### config.mk
export PLATFORM = ihp-sg13g2
export DESIGN_NAME = vr_log_mem_ctrl
export DESIGN_NICKNAME = d
export VERILOG_FILES = /design/src/rtl/vr_log_mem_ctrl.sv
export SDC_FILE = /design/constraint.sdc
export NUM_CORES = 2
export LEC_CHECK = 0
export BUFFER_PORTS_ARGS = -buffer_cell sg13g2_buf_4
export CAP_MARGIN = 20
export CELL_PAD_IN_SITES_DETAIL_PLACEMENT = 2
export CELL_PAD_IN_SITES_GLOBAL_PLACEMENT = 2
export CORE_UTILIZATION = 42
export DETAILED_ROUTE_END_ITERATION = 10
export PLACE_DENSITY_LB_ADDON = 0.05
export REMOVE_ABC_BUFFERS = 1
export SLEW_MARGIN = 20
export SYNTH_ARGS = -nofsm -noshare
export SYNTH_HDL_FRONTEND = slang
export SYNTH_MEMORY_MAX_BITS = 65536
export SYNTH_SLANG_ARGS = --single-unit
### constraint.sdc
create_clock -name clk -period 1.3 [get_ports clk]
set_input_delay 0.065 -clock clk [delete_from_list [all_inputs] [get_ports clk]]
set_output_delay 0.065 -clock clk [all_outputs]
set_load 0.01 [all_outputs]
### src/rtl/vr_log_mem_ctrl.sv
// Log-memory responder: zero-initialised single-port log RAM, in-place writes with
// priority over reads, reads returned in order through a 3-entry response FIFO.
module vr_log_mem_ctrl #(
    parameter int LOG_IDX_W = 6,
    parameter int ENTRY_W   = 64
) (
    input  logic                 clk,
    input  logic                 rst,
    input  logic                 commit_log_mem_rd_req_val,
    input  logic [LOG_IDX_W-1:0] commit_log_mem_rd_req_addr,
    output logic                 log_mem_commit_rd_req_rdy,
    output logic                 log_mem_commit_rd_resp_val,
    output logic [ENTRY_W-1:0]   log_mem_commit_rd_resp_data,
    input  logic                 commit_log_mem_rd_resp_rdy,
    input  logic                 commit_log_mem_wr_val,
    input  logic [LOG_IDX_W-1:0] commit_log_mem_wr_addr,
    input  logic [ENTRY_W-1:0]   commit_log_mem_wr_data,
    output logic                 log_mem_commit_wr_rdy,
    output logic                 log_mem_init_done
);

    // state    | meaning
    // ST_INIT  | init_ptr sweeps the RAM writing zero; all rdy outputs low
    // ST_RUN   | serving reads and writes; terminal until rst
    localparam logic [0:0] ST_INIT = 1'b0;
    localparam logic [0:0] ST_RUN  = 1'b1;
    localparam int DEPTH = 1 << LOG_IDX_W;

    logic [0:0]           state_q, state_d;
    logic [LOG_IDX_W-1:0] init_ptr_q, init_ptr_d;
    logic [1:0]           occ_q, occ_d;
    logic                 push_q;
    logic [ENTRY_W-1:0]   rd_data_q;
    logic [ENTRY_W-1:0]   fifo_q [3];
    logic [1:0]           wr_ptr_q, rd_ptr_q, cnt_q;
    logic [ENTRY_W-1:0]   mem [DEPTH];

    logic                 run, wr_fire, rd_fire, pop, mem_we;
    logic [LOG_IDX_W-1:0] mem_waddr;
    logic [ENTRY_W-1:0]   mem_wdata;

    assign run     = (state_q == ST_RUN);
    assign wr_fire = commit_log_mem_wr_val & run;
    // Write priority keys off wr_val so a write always wins the single RAM port.
    assign log_mem_commit_rd_req_rdy  = run & ~commit_log_mem_wr_val & (occ_q < 2'd3);
    assign log_mem_commit_wr_rdy      = run;
    assign log_mem_init_done          = run;
    assign rd_fire = commit_log_mem_rd_req_val & log_mem_commit_rd_req_rdy;
    assign log_mem_commit_rd_resp_val  = (cnt_q != 2'd0);
    assign log_mem_commit_rd_resp_data = fifo_q[rd_ptr_q];
    assign pop = log_mem_commit_rd_resp_val & commit_log_mem_rd_resp_rdy;

    assign mem_we    = ~rst & (~run | wr_fire);
    assign mem_waddr = run ? commit_log_mem_wr_addr : init_ptr_q;
    assign mem_wdata = run ? commit_log_mem_wr_data : '0;

    always_ff @(posedge clk) begin
        if (mem_we) begin
            mem[mem_waddr] <= mem_wdata;
        end else if (rd_fire) begin
            rd_data_q <= mem[commit_log_mem_rd_req_addr];
        end
    end

    always_comb begin
        state_d    = state_q;
        init_ptr_d = init_ptr_q;
        if (state_q == ST_INIT) begin
            init_ptr_d = init_ptr_q + 1'b1;
            if (init_ptr_q == {LOG_IDX_W{1'b1}}) begin
                state_d = ST_RUN;
            end
        end
        occ_d = occ_q + {1'b0, rd_fire} - {1'b0, pop};
    end

    always_ff @(posedge clk) begin
        if (rst) begin
            state_q    <= ST_INIT;
            init_ptr_q <= '0;
            occ_q      <= 2'd0;
        end else begin
            state_q    <= state_d;
            init_ptr_q <= init_ptr_d;
            occ_q      <= occ_d;
        end
    end

    // push_q marks rd_data_q as holding a freshly fetched entry for the FIFO.
    always_ff @(posedge clk) begin
        if (rst) begin
            push_q   <= 1'b0;
            wr_ptr_q <= 2'd0;
            rd_ptr_q <= 2'd0;
            cnt_q    <= 2'd0;
            for (int i = 0; i < 3; i++) begin
                fifo_q[i] <= '0;
            end
        end else begin
            push_q <= rd_fire;
            if (push_q) begin
                fifo_q[wr_ptr_q] <= rd_data_q;
                wr_ptr_q         <= (wr_ptr_q == 2'd2) ? 2'd0 : wr_ptr_q + 2'd1;
            end
            if (pop) begin
                rd_ptr_q <= (rd_ptr_q == 2'd2) ? 2'd0 : rd_ptr_q + 2'd1;
            end
            cnt_q <= cnt_q + {1'b0, push_q} - {1'b0, pop};
        end
    end

endmodule

==> impl_metrics.toml <==
[cells_and_area]
final_cell_mix = "tiehi (4434), dfrbpq_1 (4428), o21ai_1 (4391), nand2_1 (4336), buf_16 (1388)"
finish.net_count = 25647
post-route-cell-area_um2 = 501100
area.growth.synth_to_final_pct = 31.84
final_cell_utilization_of_the_core_pct = 55.55
post_route_cells_drive_above_1_share_pct = 17.60
fillCellCount = 50007
mostFrequentLayoutCell = "tiehi"

[critical_path]
timing.critical_path.slowest_cell_delay_ps = 190
worst-endpoint-required_ps = 1770
crit_arrival_ps = 2400
critical_path.cell_chain = "buf_8, buf_8, nand2b_2, buf_1, buf_1, buf_1, buf_1, buf_1, buf_1, buf_1, buf_1, buf_1, buf_1, buf_1, buf_1, nor2_2, nand3_1, xor2_1, nor2_2"
crit_path_frequent_cell = "buf_1"
path_class = "reg -> reg"
endpoint_kind = "flop"
timing.critical_path.slowest_stage_cell = "dfrbpq_2"
timing.critical_path.fanout_max = 7
timing.critical_path.from_type = "flop"

[grt]
globalRoute.totalOverflow = 0
grt_max_degree = 17
grt_usage_pct = 14.33
antenna_found_initial = 23
global_route_wire_length_before_repair_um = 1540000
first_global_vias = 164939

[outcome]
run_status = "finished with violations"
failed_checks = "max-fanout violations, negative setup slack"

[pwr]
internal_power_mw = 279.7
sequentialPowerShare_pct = 55.9
leak_nw = 28740
power.net_switching_mw = 51.13
power.share.clock_pct = 40.8
share_of_total_power_consumed_by_net_switching_pct = 15.45
comb_power_share_pct = 3.3
powerDensity_nw_per_um2 = 660.3
maximum_ir_drop_on_the_vdd_rail_mv = 44.51

[sta]
drv_fanout = 5
setup_viol_count_final = 4285
relSlewSlack_pct = 73.49
final_period_minus_worst_setup_slack_ps = 1931
worst_slew_pin_slew_ps = 664.7
setup-tns-final_ps = -1571120
timing_max_transition_violations_final = 0
grt_setup_unrepaired = "yes"
max_freq_ghz = 0.5178
final_hold_violation_count = 0
timing.final.ws_setup_ps = -631.1
finalClockSkew_ps = 44.50
post-route-period-util_pct = 148.5

[clock_network]
tritoncts = "done"
cts.root.buffer_cell = "buf_16"
cts.sinks = 4434
cts.reportedPaths.clkPinSlew_ps = 30
cts_inserted_buffers = 752
h_tree_levels = 7
cts_buffer_depth = 5
worst_skew_pair.late_latency_ps = 610

[yosys]
synth.cell_area_um2 = 380100
avgSynthCellArea_um2 = 21.52
post_synth_inst_count = 17659
yosysUniqueCellTypes = 40
yosysWarningCount = 1
yosysSeqAreaShare_pct = 57.15
synth-seq-cells = 4434

[die]
n_tap_cell = 0
num_rows = 251
core-area_um2 = 902200
floorplan.initialDensity_pct = 42.13
fp.dieArea_um2 = 972800
ioPinCount = 149
die_extent_in_y_um = 986.3
fp.dieW_um = 986.3

[flow_run]
timing.max_cap.violations = 0

[routing]
firstDrtPassIters = 5
postRouteWirelength_um = 1136000
maxUsedRoutingLayer = "Metal5"
vias_per_cell = 6.134
routedWlPerCell_um = 44.31
wl_metal3_um = 476100
wl_metal2_um = 627500
initial_detailed_routing_violation_count = 9276
remaining_drc_errors = 0
detailroute.via_count = 157198
metal4WireLength_um = 31260
detail-route-antenna-nets = 0

[min_path]
hold_path_class = "in -> reg"

[placed_design]
post_dp_cell_area_um2 = 447400
post-dp-hpwl_um = 881400
finalWeightedCongestion = 0.4550
pre_cts_slack_ps = -1021
portBuffers = 148
-- timing repair --
item,in CTS,in global routing
setup buffers,94,314
gates resized for setup,293,826
endpoints found under the setup margin,4358,4416
endpoints found under the hold margin,4143,8
hold buffers,134,4
pin swaps,47,117
-- area by class of cell --
| class | instances | area [um^2] | area share (%) |
|---|---|---|---|
| Inverter | 18 | 134.3 | 0.02679 |
| Sequential cell | 4434 | 217200 | 43.35 |
| Clock buffer | 796 | 36110 | 7.205 |
| Antenna cell | 20 | 108.9 | 0.02172 |
| Tie cell | 4434 | 32180 | 6.422 |
| Timing Repair Buffer | 4720 | 83670 | 16.70 |
| Multi-Input combinational cell | 11206 | 131700 | 26.28 |
-- synth_stat cells (all sizes together) --
master  count  area share, %
nor4       15          0.049
xnor2       5          0.019
buf      2000            8.4
nor2b      18          0.046
nand3b      7          0.023
dfrbpq   4434             57
inv        18          0.034
mux4     1206             12
or2        12          0.029
or3         2         0.0067
and3        3          0.010
a221oi     67           0.26
nand2    4550            8.7
nand4      20          0.057
tiehi       1         0.0019
nand2b    280           0.67
nor2       99           0.19
and2       45           0.11
nand3      77           0.18
o21ai    4391             10
mux2      184           0.88
a21o        5          0.017
or4         2         0.0076
a21oi      99           0.24
nor3       37          0.092
xor2        4          0.015
a22oi      78           0.22
-- per-layer routing --
metal,up-vias,global-route usage [%]
Metal5,-,0
Metal4,22,0.3462
Metal3,2587,22.31
Metal2,76543,35.76
Metal1,78046,-
-- flip-flops by register name (all words and copies together) (netlist names), named ones only --
| name | count |
|---|---|
| cnt_q | 2 |
| fifo_q | 256 |
| init_ptr_q | 6 |
| log_mem_commit_wr_rdy | 1 |
| mem | 4096 |
| occ_q | 2 |
| push_q | 1 |
| rd_data_q | 64 |
| rd_ptr_q | 2 |
| wr_ptr_q | 2 |
-- stage by stage --
step	power, mW	hold WS (ps)	cells
global placement	196.6	268.5	24287
finish	330.9	181.9	25628
detailed placement	196.6	275.5	24291
CTS	330.4	6.255	25308
floorplan	191.9	117.7	20092
global route	336.7	13.78	25608
-- power groups by stage --
| stage | logic [mW] | clock network, mW | registers [mW] |
|---|---|---|---|
| floorplan | 5.45 | 0 | 186 |
| global placement | 10.2 | 0 | 186 |
| detailed placement | 10.2 | 0 | 186 |
| CTS | 10.5 | 135 | 185 |
| global route | 11.6 | 140 | 185 |
| finish | 11.0 | 135 | 185 |
-- logic make-up (layout without fill, tap and decap cells) --
group	count (synthesis)	in the layout	share of synthesized area [%]
buf+inv	2018	5534	8.425
mux	1390	1390	12.97
simple gates	5167	5167	10.21
xor+xnor	9	9	0.03437
compound gates	4640	4640	11.21
flops	4434	4434	57.15
other cells	1	4454	0.001909
-- critical path, delay by kind of cell, from the launching register on --
| family | cells | cell delay [ps] |
|---|---|---|
| XOR/XNOR | 1 | 140 |
| buffers and inverters | 14 | 1040 |
| AND/OR/NAND/NOR | 4 | 420 |
| flip-flops | 1 | 190 |
-- path summary, 6_finish.rpt --
check / startpoint / to / slack (ps) / cells past startpoint
hold reg to reg: mem[57][61] / mem[57][61] / 280 / 2
setup reg to reg: log_mem_commit_wr_rdy / init_ptr_q[5] / -630 / 19
hold / removal: commit_log_mem_rd_req_addr[3] / rd_data_q[33] / 180 / 6
setup / recovery: log_mem_commit_wr_rdy / init_ptr_q[5] / -630 / 19
Power figures use the tool's default switching activity.
